`src/rtl/atmega_io_arbiter.sv`:
```
// Round-robin arbiter sharing one ATmega-style I/O register bus between NUM_REQ requesters.
// Optional requester lock for atomic read-modify-write: define ATMEGA_IO_ARB_LOCK_EN.
module atmega_io_arbiter #(
    parameter int unsigned BUS_ADDR_DATA_LEN = 8,
    parameter int unsigned DATA_WIDTH        = 8,
    parameter int unsigned NUM_REQ           = 4
) (
    input  logic                                 rst,
    input  logic                                 clk,
    input  logic [NUM_REQ-1:0]                   req,
    input  logic [NUM_REQ-1:0]                   lock,
    input  logic [NUM_REQ*BUS_ADDR_DATA_LEN-1:0] req_addr,
    input  logic [NUM_REQ-1:0]                   req_wr,
    input  logic [NUM_REQ-1:0]                   req_rd,
    input  logic [NUM_REQ*DATA_WIDTH-1:0]        req_wdat,
    output logic [NUM_REQ-1:0]                   gnt,
    output logic [NUM_REQ-1:0]                   ack,
    output logic [DATA_WIDTH-1:0]                rdat,
    output logic [BUS_ADDR_DATA_LEN-1:0]         addr_dat,
    output logic                                 wr_dat,
    output logic                                 rd_dat,
    output logic [DATA_WIDTH-1:0]                bus_dat_out,
    input  logic [DATA_WIDTH-1:0]                bus_dat_in
);

    localparam int unsigned IDX_W = $clog2(NUM_REQ);

    typedef enum logic [1:0] {
        IDLE,
        ACCESS,
        ACK
    } state_t;

    state_t                       state;
    state_t                       state_nxt;
    logic [IDX_W-1:0]             winner;
    logic [IDX_W-1:0]             last_winner;
    logic [IDX_W-1:0]             pick;
    logic                         found;
    logic                         load;
    logic [NUM_REQ-1:0]           win_oh;
    logic [NUM_REQ-1:0]           cand_mask;
    int unsigned                  cand;
    logic [BUS_ADDR_DATA_LEN-1:0] cmd_addr;
    logic                         cmd_wr;
    logic                         cmd_rd;
    logic [DATA_WIDTH-1:0]        cmd_wdat;
    logic                         in_access;

`ifndef ATMEGA_IO_ARB_LOCK_EN
    logic lock_unused;
    assign lock_unused = ^lock;
`endif

    always_comb begin
        win_oh         = '0;
        win_oh[winner] = 1'b1;
    end

    // Search begins just after the last winner, so the last winner is the lowest priority.
    always_comb begin
        cand_mask = req;
        if (state == ACK) begin
            cand_mask = req & ~win_oh;
        end
        found = 1'b0;
        pick  = winner;
        cand  = 0;
        for (int unsigned k = 1; k <= NUM_REQ; k++) begin
            cand = 32'(last_winner) + k;
            if (cand >= NUM_REQ) begin
                cand = cand - NUM_REQ;
            end
            if (!found && cand_mask[cand[IDX_W-1:0]]) begin
                found = 1'b1;
                pick  = cand[IDX_W-1:0];
            end
        end
`ifdef ATMEGA_IO_ARB_LOCK_EN
        if ((state == ACK) && lock[winner] && req[winner]) begin
            found = 1'b1;
            pick  = winner;
        end
`endif
    end

    always_comb begin
        state_nxt = state;
        load      = 1'b0;
        case (state)
            IDLE: begin
                if (found) begin
                    load      = 1'b1;
                    state_nxt = ACCESS;
                end
            end
            ACCESS: state_nxt = ACK;
            ACK: begin
                if (found) begin
                    load      = 1'b1;
                    state_nxt = ACCESS;
                end else begin
                    state_nxt = IDLE;
                end
            end
            default: state_nxt = IDLE;
        endcase
    end

    always_ff @(posedge clk or posedge rst) begin
        if (rst) begin
            state       <= IDLE;
            winner      <= '0;
            last_winner <= IDX_W'(NUM_REQ - 1);
            cmd_addr    <= '0;
            cmd_wr      <= 1'b0;
            cmd_rd      <= 1'b0;
            cmd_wdat    <= '0;
            rdat        <= '0;
        end else begin
            state <= state_nxt;
            if (load) begin
                winner   <= pick;
                cmd_addr <= req_addr[32'(pick) * BUS_ADDR_DATA_LEN +: BUS_ADDR_DATA_LEN];
                cmd_wr   <= req_wr[pick];
                // A command with both strobes set is treated as a write only.
                cmd_rd   <= req_rd[pick] & ~req_wr[pick];
                cmd_wdat <= req_wdat[32'(pick) * DATA_WIDTH +: DATA_WIDTH];
            end
            if (state == ACCESS) begin
                last_winner <= winner;
                if (cmd_rd) begin
                    rdat <= bus_dat_in;
                end
            end
        end
    end

    // Grant, ack and bus drive are decoded from registered state so reset clears them at once.
    assign in_access   = (state == ACCESS);
    assign gnt         = in_access ? win_oh : '0;
    assign ack         = (state == ACK) ? win_oh : '0;
    assign addr_dat    = in_access ? cmd_addr : '0;
    assign wr_dat      = in_access & cmd_wr;
    assign rd_dat      = in_access & cmd_rd;
    assign bus_dat_out = in_access ? cmd_wdat : '0;

endmodule

```
`config.mk`:
```
export PLATFORM = asap7
export DESIGN_NAME = atmega_io_arbiter
export DESIGN_NICKNAME = d
export VERILOG_FILES = /design/src/rtl/atmega_io_arbiter.sv
export SDC_FILE = /design/constraint.sdc
export NUM_CORES = 1
export LEC_CHECK = 0
export ABC_AREA = 0
export BUFFER_PORTS_ARGS = -buffer_cell BUFx2_ASAP7_75t_R
export CORE_UTILIZATION = 51
export CORNER = TC
export CTS_CLUSTER_DIAMETER = 50
export CTS_CLUSTER_SIZE = 30
export DETAILED_ROUTE_END_ITERATION = 8
export HOLD_SLACK_MARGIN = 3.0
export PLACE_DENSITY = 0.81
export SLEW_MARGIN = 20
export SYNTH_ARGS = -nofsm -noshare
export SYNTH_HDL_FRONTEND = slang
export SYNTH_SLANG_ARGS = --single-unit
```
`constraint.sdc`:
```
# times in ps, capacitances in fF
create_clock -name clk -period 460 [get_ports clk]
set_clock_uncertainty 20 [all_clocks]
set_input_delay 69 -clock clk [delete_from_list [all_inputs] [get_ports clk]]
set_output_delay 69 -clock clk [all_outputs]
set_load 0.5 [all_outputs]
```
==> impl_metrics.ini, run 1 <==
[grt]
grt_max_degree = 22
grt_usage_pct = 10.75
grt_pass1_vias = 3536
grt_pass1_wl_mm = 1.602
grt-ovfl-total = 0

[yosys]
synth_cells = 316
syn_area_per_cell_um2 = 0.1251
syn_area_um2 = 39.53
yosysUniqueCellTypes = 35
synth_seq_area_share_pct = 30.69
yosys_warnings = 1
synth_seq_cells = 32

[sta]
setup_viol = 3
fmax_ghz = 2.172
slew_viol_final = 0
min_period_over_period_pct = 100.1
worstMarginPinSlew_ps = 128.1
timing.final.ws_setup_ps = -0.3515
max_slew_margin_pct = 59.98
finalCriticalPeriod_ps = 460.4
finalHoldViolations = 0
rsz0062_at_grt = yes

[power_and_ir_drop]
vdd_drop_max_mv = 5.434
clkPwrFrac_pct = 5.6
p_per_area_nw_per_um2 = 16890
intPower_mw = 0.5478
p_leak_nw = 41.98
pwr-share-seq_pct = 18.9
swShare_pct = 40.70
power_frac_comb_pct = 75.5
power.switching_mw = 0.3761

[die]
placementRows = 32
core_area_um2 = 75.58
die_w_um = 10.80
start_util_pct = 52.29
fp.dieArea_um2 = 116.7
die_height_um = 10.80
ios = 124

[cells_and_area]
nets = 580
fillers = 429
final_cells = 555
layout_common_cells = BUFx2 (125), INVx1 (42), DFFASRHQNx1 (32), TIEHIx1 (32), AND2x2 (31)
diodes = 0
syn_to_final_growth_pct = 38.44
drive_gt1_share_pct = 54.38
final_common_cell = BUFx2
finish.utilization_pct = 72.40

[worst_setup_path]
cp_cell_sequence = BUFx3 > OR2x2 > OA31x2 > AO32x1 > OR3x1 > AO221x1 > AOI211x1 > BUFx3 > BUFx3 > NAND2x1 > OA211x2 > AOI221x1
cp_top_family = compound AO/OA/AOI/OAI gates
r2r_cells = 12
critical_path_class = flip-flop to flip-flop
critPathRequiredTime_ps = 472
cp_num_cells = 12
cpMostUsedCell = BUFx3
startpoint_type = flip-flop
critPathBufInv = 3
cp.arrival_ps = 472
r2r_slack_ps = -0.4
cpMaxStageDelayCell = DFFASRHQNx1
max_stage_delay_ps = 80
r2r_end = cmd_wdat[4]$_DFFE_PP0P_
worst_setup_path_end_kind = flip-flop
critPathCapture = cmd_wdat[4]$_DFFE_PP0P_
timing.rr.start = winner[0]$_DFFE_PP0P_
cp_max_fo = 10
worstSetupStartpoint = winner[0]$_DFFE_PP0P_

[detailed_routing]
drtPass1Iterations = 4
drt_iter0_markers = 74
wire_per_inst_um = 1.879
wl_mm = 1.043
drc = 0
vias = 3755
ant_nets = 0
viasPerCell = 6.766

[cts]
clock_sinks = 32
cts_hold_buf = 0
cts_tree = done
cts_root_buf = BUFx2
clk_latency_ps = 52
ctsHtreeMaxLevel = 2
cts_buffer_depth = 2
clk_pin_slew_ps = 32
cts_buffers = 5

[placed_design]
dp_cells = 527
gp_congestion = 0.5311
port_buffers = 119
place_hpwl_um = 787.3

[status]
violations = setup timing
outcome = complete, but fails checks

[min_path]
hold_class = primary input to flip-flop

[run]
drv_cap = 0
worst reg2reg max path, stage delays in order (launching register included):
cell and delay, ps:
DFFASRHQNx1 80, BUFx3 32, OR2x2 26, OA31x2 29, AO32x1 37, OR3x1 31
AO221x1 35, AOI211x1 25, BUFx3 27, BUFx3 29, NAND2x1 13, OA211x2 38
AOI221x1 18
cell type report:
cell class / count / area [um^2] / share of cell area [%]
multi-input cells: 216 / 23.82 / 43.54
repair buffers: 158 / 12.73 / 23.26
flip-flops and latches: 32 / 12.13 / 22.17
inverters: 45 / 2.056 / 3.757
well taps: 64 / 1.866 / 3.411
tie cells: 32 / 1.400 / 2.558
clock buffers: 7 / 0.6415 / 1.172
clock inverters: 1 / 0.07290 / 0.1332
metal layers:
metal	routed length, um	vias up	track usage [%]
M7	0	-	0
M2	319	1934	22.63
M4	147	81	3.601
M5	78	0	4.556
M3	498	317	21.80
M1	-	1423	-
M6	0	0	0
synthesized netlist by cell type, drive strengths merged:
cell type | number | area, um^2
AND2 | 38 | 3.324
TIEHI | 1 | 0.04374
NAND2 | 10 | 0.8748
AOI211 | 2 | 0.3499
AO21 | 23 | 2.012
DFFASRHQN | 32 | 12.13
OA211 | 16 | 1.866
NOR3 | 2 | 0.3208
INV | 45 | 2.056
AOI21 | 8 | 0.9331
AND4 | 2 | 0.2041
AO31 | 3 | 0.6998
OA21 | 13 | 1.327
OR3 | 7 | 0.6124
AND5 | 1 | 0.1166
AOI22 | 1 | 0.1458
BUF | 22 | 1.881
AOI221 | 8 | 1.633
NOR2 | 15 | 1.312
OAI21 | 1 | 0.1166
OR4 | 4 | 0.4228
AO32 | 3 | 0.3499
AO222 | 5 | 0.8748
AO221 | 11 | 1.604
AO211 | 2 | 0.4666
AND3 | 21 | 1.837
OR2 | 18 | 1.575
OA31 | 2 | 0.4374
how the worst min path moves through the flow:
stage | start | endpoint | slack [ps] | cells past startpoint
2_1_floorplan | cmd_addr[6]$_DFFE_PP0P_ | cmd_addr[6]$_DFFE_PP0P_ | 45 | 1
3_3_place_gp | winner[1]$_DFFE_PP0P_ | winner[1]$_DFFE_PP0P_ | 46 | 1
3_5_place_dp | winner[1]$_DFFE_PP0P_ | winner[1]$_DFFE_PP0P_ | 46 | 1
4_1_cts | req_addr[22] | cmd_addr[6]$_DFFE_PP0P_ | 18 | 3
5_1_grt | req_addr[22] | cmd_addr[6]$_DFFE_PP0P_ | 16 | 3
6_report | req_addr[22] | cmd_addr[6]$_DFFE_PP0P_ | 18 | 3
sequential cells by signal, summed over array words and instances (netlist names):
register,flops
winner,2
rdat,8
cmd_rd,1
cmd_wdat,8
state,2
cmd_wr,1
last_winner,2
cmd_addr,8
cell families after synthesis:
family          share of synthesized area [%]
buf+inv                                 9.959
simple gates                            26.82
flops                                   30.69
other cells                            0.1107
compound gates                          32.42
power groups by stage:
stage	Combinational, mW	Sequential, mW	Clock, mW
global route	0.725	0.177	0.0546
detailed placement	0.597	0.179	0
floorplan	0.500	0.167	0
global placement	0.589	0.179	0
CTS	0.660	0.175	0.0521
finish	0.697	0.175	0.0519
per-stage QoR:
step | hold slack (ps) | setup TNS [ps] | worst slack, ps | total power, mW | cell area (um^2)
3_5_place_dp | 46.41 | -11.11 | -3.536 | 0.7757 | 51.44
6_report | 18.50 | -0.5824 | -0.3515 | 0.9239 | 54.72
5_1_grt | 15.53 | -125.2 | -12.56 | 0.9562 | 54.72
4_1_cts | 18.34 | -1.789 | -0.9315 | 0.8870 | 53.70
3_3_place_gp | 46.15 | 0 | 0.5157 | 0.7677 | 51.44
2_1_floorplan | 45.15 | 0 | 22.39 | 0.6667 | 40.88
repair_timing:
| action | in CTS | in global routing |
|---|---|---|
| setup buffers | 15 | 4 |
| resized for setup | 5 | 12 |
| pin swaps | 7 | 8 |
| endpoints found under the setup margin | 11 | 18 |
| cloned | 1 | 0 |
No activity file was read; power rests on OpenSTA's default activity.
==> run 2, diff against run 1 <==
Settings changed: SETUP_SLACK_MARGIN set to 15.0.
==> impl_metrics.ini, run 2 (same netlist as run 1, synthesis figures left out) <==
[status]
outcome = complete, but fails checks
violations = setup timing

[detailed_routing]
drt_iter0_markers = 86
viasPerCell = 6.755
vias = 3756
drtPass1Iterations = 3
wl_mm = 1.046
routedLengthm2_um = 313
drc = 0
wl_m3_um = 501
wire_per_inst_um = 1.881
ant_nets = 0
m4RoutedLength_um = 152

[grt]
grt_pass1_wl_mm = 1.624
grt_max_degree = 22
grt_pass1_vias = 3576
grt-ovfl-total = 0
grt_usage_pct = 10.92

[power_and_ir_drop]
power_frac_comb_pct = 75.7
clkPwrFrac_pct = 5.6
swShare_pct = 40.49
p_per_area_nw_per_um2 = 17040
vdd_drop_max_mv = 5.392
pwr-share-seq_pct = 18.7
p_total_mw = 0.9368
intPower_mw = 0.5574
power.switching_mw = 0.3793
p_leak_nw = 42.40

[die]
fp.dieArea_um2 = 116.7
core_area_um2 = 75.58
die_w_um = 10.80
ios = 124
die_height_um = 10.80
start_util_pct = 52.29
placementRows = 32

[worst_setup_path]
timing.rr.start = winner[0]$_DFFE_PP0P_
cp.arrival_ps = 489
worst_setup_path_end_kind = flip-flop
cp_max_fo = 6
critical_path_class = flip-flop to flip-flop
r2r_cells = 13
r2r_slack_ps = -1
r2r_end = cmd_addr[5]$_DFFE_PP0P_
critPathRequiredTime_ps = 487
startpoint_type = flip-flop

[cts]
cts_buffers = 5
cts_hold_buf = 0
cts_buffer_depth = 2
clock_sinks = 32
cts_root_buf = BUFx2
cts_tree = done
clk_latency_ps = 52
clk_pin_slew_ps = 32
ctsHtreeMaxLevel = 2

[cells_and_area]
final_area_um2 = 54.98
syn_to_final_growth_pct = 39.10
final_common_cell = BUFx2
drive_gt1_share_pct = 54.47
finish.utilization_pct = 72.74
layout_common_cells = BUFx2 (125), INVx1 (42), DFFASRHQNx1 (32), TIEHIx1 (32), BUFx3 (31)
fillers = 426
nets = 581
diodes = 0
reg_top3 = cmd_addr x8, cmd_wdat x8, rdat x8

[run]
drv_cap = 0

[sta]
rsz0062_at_grt = yes
worstMarginPinSlew_ps = 128.0
max_slew_margin_pct = 60.00
finalHoldViolations = 0
setup_viol = 4
timing.final.ws_setup_ps = -1.466
slew_viol_final = 0
min_period_over_period_pct = 100.3
tns_ps = -4.556
finalCriticalPeriod_ps = 461.5
fmax_ghz = 2.167

[min_path]
min_to = cmd_addr[6]$_DFFE_PP0P_
min_from = req_addr[22]
holdPathStages = 3
hold_class = primary input to flip-flop

[placed_design]
place_area_um2 = 51.44
gp_congestion = 0.5311
port_buffers = 119
place_hpwl_um = 787.3
-- run 2: cell types whose count changed in the layout (fill, tap and decap cells not counted), sizes merged --
cell,change
BUF,+1
-- run 2: how the worst max path moves through the flow --
stage / from / endpoint / slack (ps)
after floorplan: winner[1]$_DFFE_PP0P_ / cmd_wdat[5]$_DFFE_PP0P_ / 22
after global placement: winner[0]$_DFFE_PP0P_ / cmd_addr[1]$_DFFE_PP0P_ / 0.5
after detailed placement: winner[0]$_DFFE_PP0P_ / cmd_addr[1]$_DFFE_PP0P_ / -4
after CTS: winner[0]$_DFFE_PP0P_ / cmd_addr[1]$_DFFE_PP0P_ / -0.9
after global routing: winner[0]$_DFFE_PP0P_ / cmd_addr[1]$_DFFE_PP0P_ / -13
final: winner[0]$_DFFE_PP0P_ / cmd_addr[5]$_DFFE_PP0P_ / -1
-- run 2: metrics by stage --
step	setup WS, ps	instances	hold slack [ps]
final	-1.466	556	17.61
after global routing	-12.54	556	15.22
after floorplan	22.39	347	45.15
after CTS	-0.9315	551	18.34
after detailed placement	-3.536	527	46.41
after global placement	0.5157	527	46.15
-- run 2: routing by layer --
metal  up-vias  GRT usage (%)  share of wire, %
M1        1425              -                 -
M2        1937          22.69                30
M3         310          22.37                48
M4          84          3.672                15
M5           0          4.593               7.6
M6           0              0                 0
M7           -              0                 0
-- run 2: final cells by class --
cell class | count | area [um^2] | share of cell area [%]
clock buffer | 7 | 0.6415 | 1.167
clock inverter | 1 | 0.07290 | 0.1326
inverter | 45 | 2.056 | 3.739
multi-input combinational | 216 | 23.88 | 43.44
sequential | 32 | 12.13 | 22.06
tap | 64 | 1.866 | 3.394
tie | 32 | 1.400 | 2.546
timing repair buffer | 159 | 12.93 | 23.52
-- run 2: worst max-delay path, stage by stage, from the launching register on --
cell and delay (ps):
DFFASRHQNx1 80, BUFx3 29, OR4x1 48, BUFx3 31
AOI21x1 16, AO221x1 33, AO221x1 31, AOI211x1 27
BUFx3 30, BUFx6f 20, BUFx6f 18, AND2x2 19
AO21x1 23, AO221x1 29
-- run 2: power groups by stage --
stage          logic (mW)  registers (mW)  clock network (mW)
2_1_floorplan       0.500           0.167                   0
3_5_place_dp        0.597           0.179                   0
4_1_cts             0.689           0.175              0.0521
5_1_grt             0.737           0.177              0.0545
6_report            0.709           0.175              0.0523
3_3_place_gp        0.589           0.179                   0
-- run 2: repair_timing --
action	CTS	global route
setup buffers	15	5
setup endpoints to repair	16	18
pin swaps	14	9
gates cloned	1	0
gates resized for setup	17	2
==> run 3, diff against run 2 <==
Settings changed: CORE_ASPECT_RATIO set to 0.9, CORE_UTILIZATION 51 to 52, CTS_BUF_LIST set to BUFx4_ASAP7_75t_R, CTS_CLUSTER_DIAMETER 50 to not set, PLACE_DENSITY 0.81 to 0.82.
==> impl_metrics.ini, run 3 (same netlist as run 1, synthesis figures left out) <==
[status]
outcome = finished clean

[cts]
cts_root_buf = BUFx4
ctsHtreeMaxLevel = 2
cts_tree = done
cts_buffer_depth = 2
clk_latency_ps = 54
cts_buffers = 5
clock_sinks = 32
clk_pin_slew_ps = 20

[worst_setup_path]
r2r_slack_ps = 6
max_stage_delay_ps = 73
cp_cell_sequence = BUFx6f > OR4x2 > INVx4 > OA211x2 > AO211x2 > AO221x1 > AOI211x1 > BUFx3 > BUFx6f > OR2x2 > OA211x2 > AO221x1
critPathRequiredTime_ps = 489
cp_max_fo = 7
worst_setup_path_end_kind = flip-flop
timing.rr.start = winner[1]$_DFFE_PP0P_
r2r_cells = 12
critical_path_class = flip-flop to flip-flop
startpoint_type = flip-flop
cp.arrival_ps = 484
cpMaxStageDelayCell = DFFASRHQNx1
worstSetupStartpoint = winner[1]$_DFFE_PP0P_
r2r_end = cmd_wdat[6]$_DFFE_PP0P_

[die]
fp.dieArea_um2 = 114.9
die_w_um = 11.19
core_area_um2 = 73.92
start_util_pct = 53.47
placementRows = 30
ios = 124
die_height_um = 10.27

[detailed_routing]
routedLengthm2_um = 342
wl_m3_um = 466
highest_layer = M5
drtPass1Iterations = 4
ant_nets = 0
wire_per_inst_um = 1.894
drt_iter0_markers = 105
wl_mm = 1.034
viasPerCell = 6.864
drc = 0
vias = 3748
m4RoutedLength_um = 149

[power_and_ir_drop]
vdd_drop_max_mv = 5.336
swShare_pct = 41.50
power.switching_mw = 0.3730
clkPwrFrac_pct = 5.9
p_per_area_nw_per_um2 = 16610
p_leak_nw = 40.96
power_frac_comb_pct = 74.5
intPower_mw = 0.5258
pwr-share-seq_pct = 19.6

[sta]
timing.final.ws_setup_ps = 5.719
setup_viol = 0
finalHoldViolations = 0
tns_ps = 0
slew_viol_final = 0
fmax_ghz = 2.201
rsz0062_at_grt = yes
min_period_over_period_pct = 98.76
finalCriticalPeriod_ps = 454.3
max_slew_margin_pct = 39.55
worstMarginPinSlew_ps = 193.4

[grt]
grt_max_degree = 41
grt_pass1_wl_mm = 1.578
grt_pass1_vias = 3399
grt_usage_pct = 10.43
grt-ovfl-total = 0

[min_path]
min_to = cmd_addr[6]$_DFFE_PP0P_
holdPathStages = 3
hold_class = primary input to flip-flop
min_from = req_addr[22]

[cells_and_area]
final_area_um2 = 54.12
reg_top3 = cmd_addr x8, cmd_wdat x8, rdat x8
final_common_cell = BUFx2
drive_gt1_share_pct = 54.94
fillers = 421
layout_common_cells = BUFx2 (119), INVx1 (41), AND2x2 (38)
syn_to_final_growth_pct = 36.93
nets = 575
diodes = 0

[run]
drv_cap = 0

[placed_design]
gp_congestion = 0.5477
place_area_um2 = 51.09
place_hpwl_um = 786.4
dp_worst_setup_slack_ps = -7.870
port_buffers = 119
## run 3: cell type report
type	count	area (um^2)	area share, %
tap	60	1.750	3.233
clock inverter	2	0.1312	0.2425
tie	32	1.400	2.586
multi-input combinational	217	23.88	44.13
timing repair buffer	152	12.15	22.44
inverter	45	2.070	3.825
clock buffer	6	0.6124	1.131
sequential	32	12.13	22.41
## run 3: worst max path at each step
| stage | to | slack (ps) | depth (start not counted) |
|---|---|---|---|
| 2_1_floorplan | cmd_wdat[5]$_DFFE_PP0P_ | 22 | 12 |
| 3_3_place_gp | cmd_addr[2]$_DFFE_PP0P_ | -0.1 | 11 |
| 3_5_place_dp | cmd_wdat[3]$_DFFE_PP0P_ | -8 | 11 |
| 4_1_cts | cmd_wdat[3]$_DFFE_PP0P_ | 7 | 11 |
| 5_1_grt | cmd_wdat[6]$_DFFE_PP0P_ | -5 | 12 |
| 6_report | cmd_wdat[6]$_DFFE_PP0P_ | 6 | 12 |
## run 3: repair_timing
item	CTS	global route
setup endpoints to repair	16	16
pin swaps	0	13
gates resized for setup	3	13
hold buffers	0	0
setup buffers	4	9
cloned	0	4
## run 3: power groups by stage
| stage | Sequential, mW | Clock, mW | Combinational (mW) |
|---|---|---|---|
| 3_5_place_dp | 0.180 | 0 | 0.589 |
| 3_3_place_gp | 0.179 | 0 | 0.580 |
| 2_1_floorplan | 0.167 | 0 | 0.500 |
| 4_1_cts | 0.175 | 0.0537 | 0.603 |
| 5_1_grt | 0.178 | 0.0561 | 0.698 |
| 6_report | 0.176 | 0.0534 | 0.670 |
## run 3: critical path, delay by kind of cell (launching register included)
kind | cells | cell delay, ps
compound gates | 6 | 179
flops | 1 | 73
buf+inv | 4 | 95
simple gates | 2 | 80
## run 3: layer usage
| metal | global-route usage [%] | vias to the layer above |
|---|---|---|
| M1 | - | 1416 |
| M2 | 23.62 | 1932 |
| M3 | 19.46 | 323 |
| M4 | 3.037 | 77 |
| M5 | 5.167 | 0 |
| M6 | 0 | 0 |
| M7 | 0 | - |
## run 3: metrics by stage
step	hold WS, ps	std cells	util (%)	power [mW]
floorplan	45.15	347	-	0.6667
global placement	47.32	521	69.11	0.7588
detailed placement	48.30	521	69.11	0.7691
CTS	21.09	533	70.69	0.8322
global route	21.31	546	73.22	0.9322
finish	20.70	546	73.22	0.8988
